**src/rtl/uart_pkg.sv**
```systemverilog
// uart_pkg: shared types and helpers for the UART receive path.
package uart_pkg;

  localparam int UART_DATA_W = 8;

  typedef enum logic [2:0] {
    IDLE   = 3'd0,
    START  = 3'd1,
    DATA   = 3'd2,
    PARITY = 3'd3,
    STOP   = 3'd4
  } rx_state_t;

  // Even parity: the bit that makes the total number of ones even.
  function automatic logic even_par(input logic [UART_DATA_W-1:0] b);
    return ^b;
  endfunction

endpackage

```
**src/rtl/uart_rx_fifo_mem.sv**
```systemverilog
// uart_rx_fifo_mem: synchronous FIFO; a push while full is accepted only if a pop frees a slot.
module uart_rx_fifo_mem #(
  parameter int DEPTH = 4,
  parameter int WIDTH = 8
) (
  input  logic             clk,
  input  logic             clr_n,
  input  logic             push,
  input  logic             pop,
  input  logic [WIDTH-1:0] din,
  output logic [WIDTH-1:0] dout,
  output logic             full,
  output logic             empty
);
  localparam int PTR_W = $clog2(DEPTH);
  localparam logic [PTR_W:0] FULL_CNT = (PTR_W + 1)'(DEPTH);

  logic [WIDTH-1:0] mem_q [DEPTH];
  logic [WIDTH-1:0] mem_d [DEPTH];
  logic [PTR_W-1:0] wr_q, wr_d, rd_q, rd_d;
  logic [PTR_W:0]   cnt_q, cnt_d;
  logic             do_push, do_pop;

  assign empty   = (cnt_q == '0);
  assign full    = (cnt_q == FULL_CNT);
  assign do_pop  = pop & ~empty;
  assign do_push = push & (~full | do_pop);
  assign dout    = mem_q[rd_q];

  always_comb begin
    mem_d = mem_q;
    wr_d  = wr_q;
    rd_d  = rd_q;
    cnt_d = cnt_q;
    if (do_push) begin
      mem_d[wr_q] = din;
      wr_d        = wr_q + PTR_W'(1);
    end
    if (do_pop) rd_d = rd_q + PTR_W'(1);
    case ({do_push, do_pop})
      2'b10:   cnt_d = cnt_q + (PTR_W + 1)'(1);
      2'b01:   cnt_d = cnt_q - (PTR_W + 1)'(1);
      default: cnt_d = cnt_q;
    endcase
  end

  always_ff @(posedge clk or negedge clr_n) begin
    if (!clr_n) begin
      for (int i = 0; i < DEPTH; i++) mem_q[i] <= '0;
      wr_q  <= '0;
      rd_q  <= '0;
      cnt_q <= '0;
    end else begin
      mem_q <= mem_d;
      wr_q  <= wr_d;
      rd_q  <= rd_d;
      cnt_q <= cnt_d;
    end
  end

endmodule

```
**src/rtl/uart_rx_fifo.sv**
```systemverilog
// uart_rx_fifo: mid-bit sampling UART receiver (8N1) with receive FIFO and sticky error flags.
// Define UART_RX_PARITY_EN for 8E1 frames with a live par_err flag.
module uart_rx_fifo
  import uart_pkg::*;
#(
  parameter int CLKS_PER_BIT = 4,
  parameter int FIFO_DEPTH   = 4
) (
  input  logic                   clk,
  input  logic                   clr_n,
  input  logic                   rxd,
  output logic [UART_DATA_W-1:0] rx_data,
  output logic                   rx_valid,
  input  logic                   rx_ready,
  output logic                   frame_err,
  output logic                   par_err,
  output logic                   overrun,
  input  logic                   err_clr
);
  // state  | meaning
  // IDLE   | line idle, counters held at 0
  // START  | half-bit wait, then re-check the start bit
  // DATA   | sample 8 data bits, LSB first
  // PARITY | sample even parity bit (parity builds only)
  // STOP   | sample stop bit; after a low stop, wait for the line to go high

  localparam int BAUD_W = $clog2(CLKS_PER_BIT);
  // The IDLE->START clock counts toward the half bit, hence the -1.
  localparam logic [BAUD_W-1:0] BAUD_HALF = BAUD_W'(CLKS_PER_BIT / 2 - 1);
  localparam logic [BAUD_W-1:0] BAUD_LAST = BAUD_W'(CLKS_PER_BIT - 1);

  logic                   sync_q, rxs_q;
  rx_state_t              state_q, state_d;
  logic [BAUD_W-1:0]      baud_q, baud_d;
  logic [2:0]             bit_q, bit_d;
  logic [UART_DATA_W-1:0] shift_q, shift_d;
  logic                   brk_q, brk_d;
  logic                   frame_err_q, frame_err_d;
  logic                   overrun_q, overrun_d;
  logic                   push, pop, fe_set, ovr_set;
  logic                   fifo_full, fifo_empty;
`ifdef UART_RX_PARITY_EN
  logic                   par_bad_q, par_bad_d;
  logic                   par_err_q, par_err_d;
  logic                   pe_set;
`endif

  always_comb begin
    state_d = state_q;
    baud_d  = baud_q;
    bit_d   = bit_q;
    shift_d = shift_q;
    brk_d   = brk_q;
    push    = 1'b0;
    fe_set  = 1'b0;
`ifdef UART_RX_PARITY_EN
    par_bad_d = par_bad_q;
    pe_set    = 1'b0;
`endif
    case (state_q)
      IDLE: begin
        baud_d = '0;
        bit_d  = '0;
        brk_d  = 1'b0;
`ifdef UART_RX_PARITY_EN
        par_bad_d = 1'b0;
`endif
        if (!rxs_q) state_d = START;
      end
      START: begin
        if (baud_q == BAUD_HALF) begin
          baud_d  = '0;
          state_d = rxs_q ? IDLE : DATA;
        end else begin
          baud_d = baud_q + BAUD_W'(1);
        end
      end
      DATA: begin
        if (baud_q == BAUD_LAST) begin
          baud_d  = '0;
          shift_d = {rxs_q, shift_q[UART_DATA_W-1:1]};
          bit_d   = bit_q + 3'd1;
`ifdef UART_RX_PARITY_EN
          if (bit_q == 3'd7) state_d = PARITY;
`else
          if (bit_q == 3'd7) state_d = STOP;
`endif
        end else begin
          baud_d = baud_q + BAUD_W'(1);
        end
      end
`ifdef UART_RX_PARITY_EN
      PARITY: begin
        if (baud_q == BAUD_LAST) begin
          baud_d  = '0;
          state_d = STOP;
          if (rxs_q != even_par(shift_q)) begin
            par_bad_d = 1'b1;
            pe_set    = 1'b1;
          end
        end else begin
          baud_d = baud_q + BAUD_W'(1);
        end
      end
`endif
      STOP: begin
        if (brk_q) begin
          if (rxs_q) state_d = IDLE;
        end else if (baud_q == BAUD_LAST) begin
          baud_d = '0;
          if (rxs_q) begin
`ifdef UART_RX_PARITY_EN
            push = ~par_bad_q;
`else
            push = 1'b1;
`endif
            state_d = IDLE;
          end else begin
            fe_set = 1'b1;
            brk_d  = 1'b1;
          end
        end else begin
          baud_d = baud_q + BAUD_W'(1);
        end
      end
      default: state_d = IDLE;
    endcase
  end

  assign pop         = rx_valid & rx_ready;
  assign ovr_set     = push & fifo_full & ~pop;
  assign frame_err_d = (frame_err_q & ~err_clr) | fe_set;
  assign overrun_d   = (overrun_q & ~err_clr) | ovr_set;
`ifdef UART_RX_PARITY_EN
  assign par_err_d   = (par_err_q & ~err_clr) | pe_set;
  assign par_err     = par_err_q;
`else
  assign par_err     = 1'b0;
`endif

  always_ff @(posedge clk or negedge clr_n) begin
    if (!clr_n) begin
      sync_q      <= 1'b1;
      rxs_q       <= 1'b1;
      state_q     <= IDLE;
      baud_q      <= '0;
      bit_q       <= '0;
      shift_q     <= '0;
      brk_q       <= 1'b0;
      frame_err_q <= 1'b0;
      overrun_q   <= 1'b0;
`ifdef UART_RX_PARITY_EN
      par_bad_q   <= 1'b0;
      par_err_q   <= 1'b0;
`endif
    end else begin
      sync_q      <= rxd;
      rxs_q       <= sync_q;
      state_q     <= state_d;
      baud_q      <= baud_d;
      bit_q       <= bit_d;
      shift_q     <= shift_d;
      brk_q       <= brk_d;
      frame_err_q <= frame_err_d;
      overrun_q   <= overrun_d;
`ifdef UART_RX_PARITY_EN
      par_bad_q   <= par_bad_d;
      par_err_q   <= par_err_d;
`endif
    end
  end

  uart_rx_fifo_mem #(
    .DEPTH (FIFO_DEPTH),
    .WIDTH (UART_DATA_W)
  ) u_mem (
    .clk   (clk),
    .clr_n (clr_n),
    .push  (push),
    .pop   (pop),
    .din   (shift_q),
    .dout  (rx_data),
    .full  (fifo_full),
    .empty (fifo_empty)
  );

  assign rx_valid  = ~fifo_empty;
  assign frame_err = frame_err_q;
  assign overrun   = overrun_q;

endmodule
```
**config.mk**
```make
export PLATFORM = asap7
export DESIGN_NAME = uart_rx_fifo
export DESIGN_NICKNAME = d
export VERILOG_FILES = /design/src/rtl/uart_pkg.sv /design/src/rtl/uart_rx_fifo_mem.sv /design/src/rtl/uart_rx_fifo.sv
export SDC_FILE = /design/constraint.sdc
export NUM_CORES = 1
export LEC_CHECK = 0
export ABC_AREA = 1
export BUFFER_PORTS_ARGS = -buffer_cell BUFx3_ASAP7_75t_R
export CAP_MARGIN = 20
export CORE_MARGIN = 1
export CORE_UTILIZATION = 27
export CORNER = BC
export CTS_BUF_LIST = BUFx4_ASAP7_75t_R BUFx8_ASAP7_75t_R
export DETAILED_ROUTE_END_ITERATION = 10
export PLACE_DENSITY_LB_ADDON = 0.3
export SLEW_MARGIN = 20
export SYNTH_ARGS = -nofsm -noshare
export SYNTH_HDL_FRONTEND = slang
export SYNTH_SLANG_ARGS = --single-unit
export TNS_END_PERCENT = 50
```
**constraint.sdc**
```tcl
# times in ps, capacitances in fF
create_clock -name clk -period 530 [get_ports clk]
set_clock_uncertainty 5 [all_clocks]
set_input_delay 79.5 -clock clk [delete_from_list [all_inputs] [get_ports clk]]
set_output_delay 79.5 -clock clk [all_outputs]
set_load 5 [all_outputs]
```
== After elaboration in Yosys (flattened, before gate mapping) ==
Index checks and enable logic that the tools add are counted.

* Output and inout port bits: 12
* Word-level logic and storage cells: 99
* Bits in registers: 60

* Bitwise logic cells: 16
* Add/subtract/negate cells: 6
* Equal/unequal tests: 15
* Multiplexer cells: 32
* $lt $le $gt $ge: 3
* Reduce and logical (&&, ||, !) cells: 11

{| class="wikitable"
|+ Operators with widths
! kind !! count
|-
| 32-bit bitwise mux || 1
|-
| 3-bit two-way mux || 8
|-
| 8-bit two-way mux || 3
|-
| 8-bit binary-select mux with 2-bit select || 1
|-
| 8-bit demux with 2-bit select || 1
|-
| 3-bit one-hot mux with 2 select lines || 2
|-
| 3-bit one-hot mux with 4 select lines || 1
|-
| 2-bit != test, second input constant || 5
|-
| 3-bit equality test, second input constant || 3
|-
| 1-bit two-way mux || 9
|-
| 2-bit two-way mux || 4
|-
| 2-bit one-hot mux with 4 select lines || 1
|-
| 1-bit bitwise AND || 7
|-
| 2-bit by 1-bit adder with 2-bit output, second input constant || 3
|-
| 3-bit by 1-bit adder with 3-bit output, second input constant || 2
|-
| 3-bit greater-or-equal comparator, second input constant || 2
|-
| 3-bit logical NOT || 2
|-
| 2-bit inverter with 3-bit output || 2
|-
| 2-bit AND reduction || 3
|-
| 2-bit nonzero test || 3
|-
| 5-bit AND reduction || 1
|-
| 2-bit by 1-bit equality test with 1-bit output, second input constant || 2
|-
| 2-bit equality test, second input constant || 2
|-
| 1-bit inverter || 4
|-
| 9 further kinds || 11
|}

== Logic depth before layout (Yosys ltp) ==
Gate-level depths: netlist (run 1).

* Depth in word-level cells: 8
* Depth in mapped cells: 9
* Gate-level depth less buffers: 8

== Modules after synthesis ==
A second synthesis (run 1) with hierarchy kept.

* Cells, all modules: 317
* Area, all modules: 47.633 µm²

{| class="wikitable"
|+ By module, submodules not included
! module !! area each (µm²) !! instances !! cells each
|-
| uart_rx_fifo_mem || 29.743 || 1 || 190
|-
| uart_rx_fifo || 17.890 || 1 || 127
|}

== Worst setup path after synthesis (run 1) ==
No wires, ideal clock.

* Kind: register -> output
* From: register u_mem.rd_q[1]
* To: output port rx_data[3]
* Data arrival time: 154.4 ps
* Path slack: 291.1 ps
* Data required time: 445.5 ps
* Cell stages (with the launch flop): 7
* Cell sequence: DFFASRHQNx1 BUFx2 INVx1 BUFx2 AO21x1 AO21x1 NAND2x1

* Longest elaborated chain between the ends: 4

{| class="wikitable"
|+ Ends and longest elaborated chain
! item !! RTL line !! RTL
|-
| start, declared || uart_rx_fifo_mem.sv:20 || <nowiki>logic [PTR_W-1:0] wr_q, wr_d, rd_q, rd_d;</nowiki>
|-
| start signal, assigned || uart_rx_fifo_mem.sv:56 || <nowiki>rd_q <= rd_d;</nowiki>
|-
| 2-bit inverter with 3-bit output (not written as such) || uart_rx_fifo_mem.sv:28 || <nowiki>assign dout = mem_q[rd_q];</nowiki>
|-
| 8-bit binary-select mux with 2-bit select || uart_rx_fifo_mem.sv:28 ||
|-
| 8-bit two-way mux (not written as such) (2 in a row) || uart_rx_fifo_mem.sv:28 ||
|-
| end, declared || uart_rx_fifo.sv:12 || <nowiki>output logic [UART_DATA_W-1:0] rx_data,</nowiki>
|}

Every way passes these cells. The select of a mux whose other input is x is not followed.

== Worst setup path after layout (run 1) ==
* From: register u_mem.rd_q[1]
* To: output port rx_data[7]

Same word-level chain as after synthesis.

==> results of run 1 <==
[power by group through the flow]
| stage | clock, mW | sequential, mW | combinational [mW] |
|---|---|---|---|
| floorplan | 0 | 0.255 | 0.309 |
| global placement | 0 | 0.280 | 0.323 |
| detailed placement | 0 | 0.281 | 0.325 |
| CTS | 0.112 | 0.277 | 0.326 |
| global route | 0.118 | 0.280 | 0.342 |
| finish | 0.110 | 0.276 | 0.324 |
[flip-flops by register name, summed over array words and instances, names as in the netlist, 2 cells and up]
signal and cells:
bit_q 3, u_mem.rd_q 2, u_mem.mem_q 32, baud_q 2
u_mem.wr_q 2, u_mem.cnt_q 3, shift_q 8, state_q 3
[area by class of cell]
type                            instances  share of cell area (%)
Sequential cell                        60                    43.3
Timing Repair Buffer                   15                    2.50
Clock inverter                          3                   0.361
Clock buffer                           10                    2.08
Tap cell                               94                    5.22
Tie cell                               61                    5.08
Multi-Input combinational cell        198                    38.6
Inverter                               33                    2.83
[cell usage after synthesis (2+ instances only)]
| master | n |
|---|---|
| BUFx2 | 8 |
| NOR2x2 | 3 |
| NOR2x1 | 25 |
| AND2x2 | 4 |
| OAI21x1 | 24 |
| XOR2x2 | 6 |
| AOI22x1 | 2 |
| NAND2x1 | 26 |
| AO32x1 | 2 |
| AND3x1 | 3 |
| AOI21x1 | 6 |
| DFFASRHQNx1 | 60 |
| INVx1 | 31 |
| OA21x2 | 15 |
| NAND2x2 | 6 |
| OR2x2 | 3 |
| BUFx6f | 3 |
| AO21x1 | 64 |
[stage by stage]
step,util (%),hold WS (ps),power [mW],setup WS (ps),std cells
final,31.9,26.8,0.709,188,474
after global routing,31.9,23.1,0.741,173,474
after CTS,31.9,25.5,0.715,187,474
after detailed placement,31.2,26.6,0.606,238,461
after global placement,31.2,26.2,0.603,240,461
after floorplan,-,25.8,0.564,291,364
[metal layers]
layer / GRT usage, % / part of all wire, % / up-vias
M1: - / - / 1083
M2: 11.1 / 46 / 1583
M3: 8.24 / 46 / 106
M4: 1.83 / 6.7 / 15
M5: 1.10 / 1.5 / 0
M6: 0 / 0 / 0
M7: 0 / 0 / -
[critical path: stages, from the launching register on]
cell and delay (ps):
DFFASRHQNx1 79, INVx1 58, AO21x1 29, AO21x1 17, NAND2x1 8, BUFx3 17
[how the worst max path moves through the flow]
| stage | from | to | slack, ps | cells after the start |
|---|---|---|---|---|
| 2_1_floorplan | u_mem.rd_q[1]$_DFFE_PN0P_ | rx_data[3] | 291 | 6 |
| 3_3_place_gp | u_mem.rd_q[1]$_DFFE_PN0P_ | rx_data[4] | 240 | 5 |
| 3_5_place_dp | u_mem.rd_q[1]$_DFFE_PN0P_ | rx_data[7] | 238 | 5 |
| 4_1_cts | u_mem.rd_q[1]$_DFFE_PN0P_ | rx_data[7] | 187 | 5 |
| 5_1_grt | u_mem.rd_q[1]$_DFFE_PN0P_ | rx_data[0] | 173 | 5 |
| 6_report | u_mem.rd_q[1]$_DFFE_PN0P_ | rx_data[7] | 188 | 5 |
[logic make-up (layout without fill, tap and decap cells)]
logic type / count (synthesis) / count (layout) / synth area share, %
DFF: 60 / 60 / 49.8
and+or+nand+nor: 76 / 76 / 17.0
xor gates and xnor gates: 6 / 6 / 2.11
other: 2 / 61 / 0.191
AOI/OAI and AO/OA: 116 / 116 / 25.3
buffers and inverters: 45 / 61 / 5.68
==> impl_metrics.py, run 1 <==
metrics = {
    "outcome": {
        "status": "finished, final reports clean",
    },
    "timing": {
        "slew_violations": 0,
        "tns_ps": 0,
        "worst_slew_pin_slew_ps": 160,
        "hold_viol_final": 0,
        "max_freq_mhz": 2920,
        "fin_crit_sh_pct": 64.5,
        "grt_setup_unrepaired": "no",
        "min_period_ps": 342,
        "max-slew-margin-rel_pct": 49.9,
        "setup_viol": 0,
    },
    "drt": {
        "drt_wl_total_um": 778,
        "drt_pre_antenna_iters": 2,
        "wl_m2_um": 358,
        "vias": 2787,
        "drc": 0,
        "ant_nets": 0,
        "post_drt_via_cell_ratio": 5.88,
        "wl_m3_um": 355,
        "wl_per_cell_um": 1.64,
        "m4_length_um": 52,
        "drtIter0Drc": 104,
    },
    "yosys": {
        "ys_ff_latch": 60,
        "synth_area_leaders": "DFFASRHQNx1 (50%), AO21x1 (12%), OAI21x1 (6.1%)",
        "yosys.area.top_type": "DFFASRHQNx1",
        "ys_async_sr_fraction_pct": 100,
        "syn_area_um2": 45.7,
        "yosys.area.top_type_share_pct": 49.8,
        "syn_area_per_cell_um2": 0.150,
        "ys_seq_area_share_pct": 49.8,
        "ys_types": 32,
        "ys.flop_type": "DFFASRHQNx1",
        "syn_inst": 305,
        "ys_warn_count": 1,
    },
    "clock_network": {
        "htree_levels": 3,
        "clockRootBuffer": "BUFx4",
        "ctsHoldBuffers": 0,
        "cts.sinks": 60,
        "cts_tree": "done",
        "ctsResizeCount": 0,
        "cts_buffer_depth": 2,
        "postCtsSetupBuffers": 0,
        "cts_buffers": 9,
        "clk_latency_ps": 45,
        "clk_pin_slew_worst_paths_ps": 15,
    },
    "pwr": {
        "p_leak_nw": 26.4,
        "comb_power_share_pct": 45.6,
        "internal_power_mw": 0.411,
        "sw_frac_of_total_pct": 42.0,
        "p_clk_share_pct": 15.4,
        "power.density_nw_per_um2": 13500,
        "p_switching_mw": 0.298,
        "p_seq_share_pct": 38.9,
        "worst_ir_drop_vdd_uv": 2150,
    },
    "floorplan": {
        "num_rows": 47,
        "core_area_um2": 164,
        "ios": 17,
        "die_y_um": 15.0,
        "die_w_um": 15.0,
        "die_area_um2": 225,
        "initial_core_util_pct": 27.8,
    },
    "place": {
        "hpwl_um": 556,
        "dpl_cell_area_um2": 51.2,
        "gp_congestion": 0.524,
        "io_buffers": 15,
    },
    "worst_setup_path": {
        "r2r-start": "state_q[0]$_DFFE_PN0P_",
        "worstSetupPathType": "register to output port",
        "rr_endpoint": "u_mem.mem_q[20]$_DFFE_PN0P_",
        "cp-start-kind": "register",
        "critPathMaxFanout": 17,
        "r2r_cells": 6,
        "cp.arrival_ps": 257,
        "cp-end-kind": "output port",
        "worst-endpoint-required_ps": 446,
        "r2r_setup_slack_ps": 294,
    },
    "layout": {
        "multi_input_area_um2": 20.3,
        "area_delta_synth_final_pct": 14.9,
        "drive_above_1_share_pct": 19.5,
        "mostFrequentLayoutCell": "AO21x1",
        "regArea_um2": 22.7,
        "nNetsFinal": 383,
        "design_area_um2": 52.5,
        "diodes": 0,
        "fillers": 773,
        "final_cell_mix": "AO21x1 (64), DFFASRHQNx1 (60), TIEHIx1 (60)",
    },
    "min_path": {
        "hold_end": "rxs_q$_DFF_PN1_",
        "hold_path.startpoint": "sync_q$_DFF_PN1_",
        "hold_class": "register to register",
        "holdPathStages": 1,
    },
    "global_routing": {
        "grt_pass1_wl_um": 1310,
        "grtUsageTotal_pct": 4.53,
        "gr-total-overflow": 0,
        "grt_pass1_vias": 2604,
        "grt_start_max_net_pins": 61,
    },
    "job": {
        "drv_cap": 0,
    },
}
Power figures use the tool's default switching activity.
==> run 2, diff against run 1 <==
--- a/config.mk
+++ b/config.mk
@@ -5,7 +5,7 @@
 export SDC_FILE = /design/constraint.sdc
 export NUM_CORES = 1
 export LEC_CHECK = 0
-export ABC_AREA = 1
+export ABC_AREA = 0
 export BUFFER_PORTS_ARGS = -buffer_cell BUFx3_ASAP7_75t_R
 export CAP_MARGIN = 20
 export CORE_MARGIN = 1
==> constraint.sdc (replaced) <==
# times in ps, capacitances in fF
create_clock -name clk -period 275 [get_ports clk]
set_clock_uncertainty 5 [all_clocks]
set_input_delay 41.25 -clock clk [delete_from_list [all_inputs] [get_ports clk]]
set_output_delay 41.25 -clock clk [all_outputs]
set_load 5 [all_outputs]
==> impl_metrics.py, run 2 <==
metrics = {
    "outcome": {
        "status": "finished, final reports clean",
    },
    "yosys": {
        "synth_fa_ha_area_share_pct": 0,
        "ys.flop_type": "DFFASRHQNx1",
        "yosys.area_share.xor_xnor_pct": 2.02,
        "syn_area_per_cell_um2": 0.141,
        "ys_seq_area_share_pct": 47.8,
        "ys_types": 30,
        "yosys.area.top_type_share_pct": 47.8,
        "syn_area_um2": 47.6,
        "ys_warn_count": 1,
        "ys_async_sr_fraction_pct": 100,
        "yosys.area.top_type": "DFFASRHQNx1",
        "synth_area_leaders": "DFFASRHQNx1 (48%), OA21x2 (6.0%), INVx1 (5.0%)",
        "synthSimpleGateAreaFrac_pct": 21.1,
        "synth.top_cells.by_count": "DFFASRHQNx1 (60), INVx1 (54), OA21x2 (28), AO21x1 (23), OR4x1 (21)",
        "synth-compound-area-share_pct": 19.8,
        "ys_ff_latch": 60,
        "yosysMostFrequentCell": "DFFASRHQNx1",
        "synth_comb_area_leader": "simple AND/OR/NAND/NOR gates",
        "syn_inst": 338,
    },
    "pwr": {
        "worst_ir_drop_vdd_uv": 5070,
        "power.density_nw_per_um2": 20700,
        "p_leak_nw": 27.6,
    },
    "clock_network": {
        "clockRootBuffer": "BUFx4",
        "cts_buffers": 9,
        "clk_latency_ps": 47,
        "ctsResizeCount": 0,
        "cts.sinks": 60,
        "clk_pin_slew_worst_paths_ps": 16,
        "cts_tree": "done",
        "cts_buffer_depth": 2,
        "postCtsSetupBuffers": 0,
        "htree_levels": 3,
    },
    "floorplan": {
        "die_w_um": 15.3,
        "core_area_um2": 171,
        "initial_core_util_pct": 27.8,
        "num_rows": 48,
        "die_area_um2": 233,
        "die_y_um": 15.3,
        "ios": 17,
    },
    "timing": {
        "max_freq_mhz": 3900,
        "slew_violations": 0,
        "grt_setup_unrepaired": "no",
        "min_period_ps": 257,
        "hold_viol_final": 0,
        "tns_ps": 0,
        "max-slew-margin-rel_pct": 63.5,
        "fin_crit_sh_pct": 93.3,
        "setup_viol": 0,
        "worst_slack_ps": 18.5,
        "whs_ps": 4.70,
        "worst_slew_pin_slew_ps": 117,
    },
    "worst_setup_path": {
        "worst-endpoint-required_ps": 229,
        "cp-start-kind": "register",
        "cp-end-kind": "output port",
        "critPathMaxFanout": 34,
        "cp.arrival_ps": 210,
        "worstSetupPathType": "register to output port",
    },
    "place": {
        "io_buffers": 15,
        "hpwl_um": 705,
        "gp_congestion": 0.544,
        "dpl_cell_area_um2": 52.9,
        "pre_cts_ws_ps": 50.2,
    },
    "global_routing": {
        "grtUsageTotal_pct": 5.29,
        "grt_pass1_wl_um": 1550,
        "grt_pass1_vias": 3011,
        "gr-total-overflow": 0,
        "grt_start_max_net_pins": 49,
    },
    "drt": {
        "wl_per_cell_um": 1.87,
        "post_drt_via_cell_ratio": 6.33,
        "m4_length_um": 66,
        "ant_nets": 0,
        "drtIter0Drc": 135,
        "wl_m3_um": 466,
        "drc": 0,
        "wl_m2_um": 405,
        "drt_wl_total_um": 949,
        "drt_pre_antenna_iters": 2,
        "vias": 3210,
    },
    "job": {
        "drv_cap": 0,
    },
    "layout": {
        "final_util_pct": 31.8,
        "nNetsFinal": 413,
        "area_delta_synth_final_pct": 14.5,
        "final_cell_mix": "DFFASRHQNx1 (60), TIEHIx1 (60), INVx1 (54)",
        "diodes": 0,
        "design_area_um2": 54.5,
        "top_regs": "u_mem.mem_q: 32 flops, shift_q: 8 flops",
        "top_register": "u_mem.mem_q",
        "drive_above_1_share_pct": 25.1,
        "largest_register_ffs": 32,
    },
    "min_path": {
        "hold_class": "primary input to async pin",
    },
}
==> run 2: repair_timing <==
item	CTS	global route
endpoints found under the setup margin	0	0
endpoints found under the hold margin	1	0
hold buffers	2	0
==> run 2: final cells by class <==
class                      instances  area (µm²)
sequential                        60        22.7
clock inverter                     2       0.146
timing repair buffer              24        2.07
clock buffer                      12        1.30
tap                               96        2.80
tie                               61        2.67
fill                             809         117
multi-input combinational        198        20.4
inverter                          54        2.36
==> run 2: worst max-delay path, stage by stage, from the launching register on <==
cell and delay [ps]:
DFFASRHQNx1 40, BUFx3 34, NAND2x1 11, OA211x2 29, AO21x1 16, BUFx3 17
==> run 2: final timing paths <==
path                            depth (start not counted)                     endpoint  slack (ps)                 startpoint
worst min-delay path                                    1  u_mem.mem_q[30]$_DFFE_PN0P_           5                      clr_n
min in group clk                                        3          frame_err$_DFF_PN0_           7                    err_clr
max in group asynchronous                               2  u_mem.mem_q[10]$_DFFE_PN0P_         199                      clr_n
worst max-delay path                                    5                   rx_data[3]          18  u_mem.rd_q[0]$_DFFE_PN0P_
worst max register to register                          4  u_mem.mem_q[25]$_DFFE_PN0P_          46     state_q[1]$_DFFE_PN0P_
worst min register to register                          1              rxs_q$_DFF_PN1_          27           sync_q$_DFF_PN1_
==> run 2: cell families after synthesis <==
family                 Yosys count
AO/OA/AOI/OAI                   89
buffers and inverters           78
flip-flops                      60
AND/OR/NAND/NOR                103
XOR/XNOR                         6
other                            2
==> run 2: report_power, final <==
part	total (mW)	internal (mW)	switching (mW)
logic	0.513	0.240	0.273
registers	0.385	0.316	0.0689
clock network	0.230	0.114	0.116
total	1.13	0.670	0.458
==> run 2: per-layer routing <==
layer,track usage [%],vias to the layer above,part of all wire [%]
M2,12.4,1844,43
M4,2.34,15,7.0
M6,0,0,0
M7,0,-,0
M3,10.2,119,49
M1,-,1232,-
M5,1.02,0,1.1
==> run 2: per-stage QoR <==
step,cells,total power [mW]
3_3_place_gp,491,0.903
4_1_cts,507,1.14
2_1_floorplan,397,0.807
5_1_grt,507,1.17
6_report,507,1.13
3_5_place_dp,491,0.906
==> run 3, diff against run 2 <==
--- a/config.mk
+++ b/config.mk
@@ -9,9 +9,10 @@
 export BUFFER_PORTS_ARGS = -buffer_cell BUFx3_ASAP7_75t_R
 export CAP_MARGIN = 20
 export CORE_MARGIN = 1
-export CORE_UTILIZATION = 27
+export CORE_UTILIZATION = 57
 export CORNER = BC
 export CTS_BUF_LIST = BUFx4_ASAP7_75t_R BUFx8_ASAP7_75t_R
+export CTS_CLUSTER_SIZE = 16
 export DETAILED_ROUTE_END_ITERATION = 10
 export PLACE_DENSITY_LB_ADDON = 0.3
 export SLEW_MARGIN = 20
==> impl_metrics.py, run 3 (same netlist as run 2, synthesis figures left out) <==
metrics = {
    "outcome": {
        "status": "finished, final reports clean",
    },
    "pwr": {
        "p_switching_mw": 0.457,
        "comb_power_share_pct": 44.4,
        "internal_power_mw": 0.681,
        "power.density_nw_per_um2": 21200,
        "power_mw": 1.14,
        "worst_ir_drop_vdd_uv": 6770,
        "sw_frac_of_total_pct": 40.2,
        "p_leak_nw": 27.7,
        "p_clk_share_pct": 21.8,
        "p_seq_share_pct": 33.8,
    },
    "place": {
        "dpl_cell_area_um2": 51.9,
        "gp_congestion": 0.556,
        "numPlacedInstances": 460,
        "pre_cts_ws_ps": 56.1,
        "hpwl_um": 615,
        "io_buffers": 15,
    },
    "timing": {
        "grt_setup_unrepaired": "no",
        "max-slew-margin-rel_pct": 55.2,
        "slew_violations": 0,
        "max_freq_mhz": 3990,
        "tns_ps": 0,
        "whs_ps": 6.40,
        "setup_viol": 0,
        "fin_crit_sh_pct": 91.2,
        "worst_slack_ps": 24.1,
        "min_period_ps": 251,
        "hold_viol_final": 0,
        "worst_slew_pin_slew_ps": 143,
    },
    "floorplan": {
        "num_rows": 33,
        "die_y_um": 11.1,
        "die_area_um2": 124,
        "core_area_um2": 80.8,
        "initial_core_util_pct": 58.9,
        "ios": 17,
        "die_w_um": 11.1,
    },
    "worst_setup_path": {
        "cp-end-kind": "output port",
        "worstSetupPathType": "register to output port",
        "critPathSlowestCell": "DFFASRHQNx1",
        "cp.arrival_ps": 205,
        "r2r_setup_slack_ps": 53,
        "slowest_delay_ps": 40,
        "cpMostUsedCell": "BUFx3",
        "critPathMaxFanout": 34,
        "cp-start-kind": "register",
        "crit_chain": "BUFx3 -> NAND2x1 -> OA211x2 -> AO21x1 -> BUFx3",
        "worst-endpoint-required_ps": 229,
    },
    "layout": {
        "top_regs": "u_mem.mem_q: 32 flops, shift_q: 8 flops",
        "final_cell_mix": "DFFASRHQNx1 (60), TIEHIx1 (60), INVx1 (54)",
        "drive_above_1_share_pct": 25.2,
        "area_delta_synth_final_pct": 12.9,
        "design_area_um2": 53.7,
        "largest_register_ffs": 32,
        "final_util_pct": 66.5,
        "top_register": "u_mem.mem_q",
        "diodes": 0,
        "fin_cells": 478,
        "nNetsFinal": 412,
    },
    "global_routing": {
        "grt_start_max_net_pins": 61,
        "gr-total-overflow": 0,
        "grtUsageTotal_pct": 8.56,
        "grt_pass1_wl_um": 1370,
        "grt_pass1_vias": 2919,
    },
    "clock_network": {
        "cts_tree": "done",
        "htree_levels": 3,
        "cts.sinks": 60,
        "ctsResizeCount": 0,
        "clockRootBuffer": "BUFx4",
        "clk_pin_slew_worst_paths_ps": 16,
        "cts_buffers": 9,
        "cts_buffer_depth": 2,
        "clk_latency_ps": 45,
    },
    "drt": {
        "vias": 3224,
        "wl_m2_um": 299,
        "drc": 0,
        "wl_per_cell_um": 1.73,
        "post_drt_via_cell_ratio": 6.74,
        "drt_wl_total_um": 827,
        "wl_m3_um": 427,
        "drt_pre_antenna_iters": 4,
        "drtIter0Drc": 73,
        "ant_nets": 0,
        "m4_length_um": 86,
    },
    "job": {
        "drv_cap": 0,
    },
    "min_path": {
        "hold_class": "primary input to register",
    },
}
## run 3: cell types whose count changed in the layout (fill, tap and decap cells not counted), sizes merged
cell,delta
BUF,-1
INV,+2
## run 3: critical path, delay by kind of cell, from the launching register on
| kind | cells | cell delay (ps) |
|---|---|---|
| simple gates | 1 | 10 |
| buf+inv | 2 | 54 |
| flops | 1 | 40 |
| compound gates | 2 | 44 |
## run 3: area by class of cell
class	instances	area (µm²)
fillers	424	27.1
flip-flops and latches	60	22.7
multi-input cells	198	20.4
tie cells	61	2.67
inverters	54	2.36
repair buffers	23	1.98
well taps	66	1.92
clock buffers	12	1.37
clock inverters	4	0.277
## run 3: path summary, 6_finish.rpt
check	startpoint	to	cells past startpoint
max reg2reg	state_q[1]$_DFFE_PN0P_	u_mem.mem_q[8]$_DFFE_PN0P_	4
min	err_clr	frame_err$_DFF_PN0_	3
min reg2reg	sync_q$_DFF_PN1_	rxs_q$_DFF_PN1_	1
min in group asynchronous	clr_n	state_q[0]$_DFFE_PN0P_	1
max in group asynchronous	clr_n	rxs_q$_DFF_PN1_	1
max	u_mem.rd_q[0]$_DFFE_PN0P_	rx_data[3]	5
## run 3: metal layers
| layer | global-route usage [%] | up-vias | share of wire (%) |
|---|---|---|---|
| M7 | 0 | - | 0 |
| M4 | 1.93 | 17 | 10 |
| M5 | 2.37 | 0 | 1.7 |
| M6 | 0 | 0 | 0 |
| M3 | 17.5 | 198 | 52 |
| M1 | - | 1232 | - |
| M2 | 20.0 | 1777 | 36 |
## run 3: power by group through the flow
stage | Combinational, mW | Clock, mW | Sequential, mW
2_1_floorplan | 0.453 | 0 | 0.354
3_3_place_gp | 0.498 | 0 | 0.388
3_5_place_dp | 0.504 | 0 | 0.390
4_1_cts | 0.506 | 0.249 | 0.383
5_1_grt | 0.526 | 0.259 | 0.388
6_report | 0.505 | 0.248 | 0.384
## run 3: repair_timing
action / CTS / global route
setup buffers: 0 / 0
hold endpoints to repair: 1 / 0
hold buffers: 2 / 0
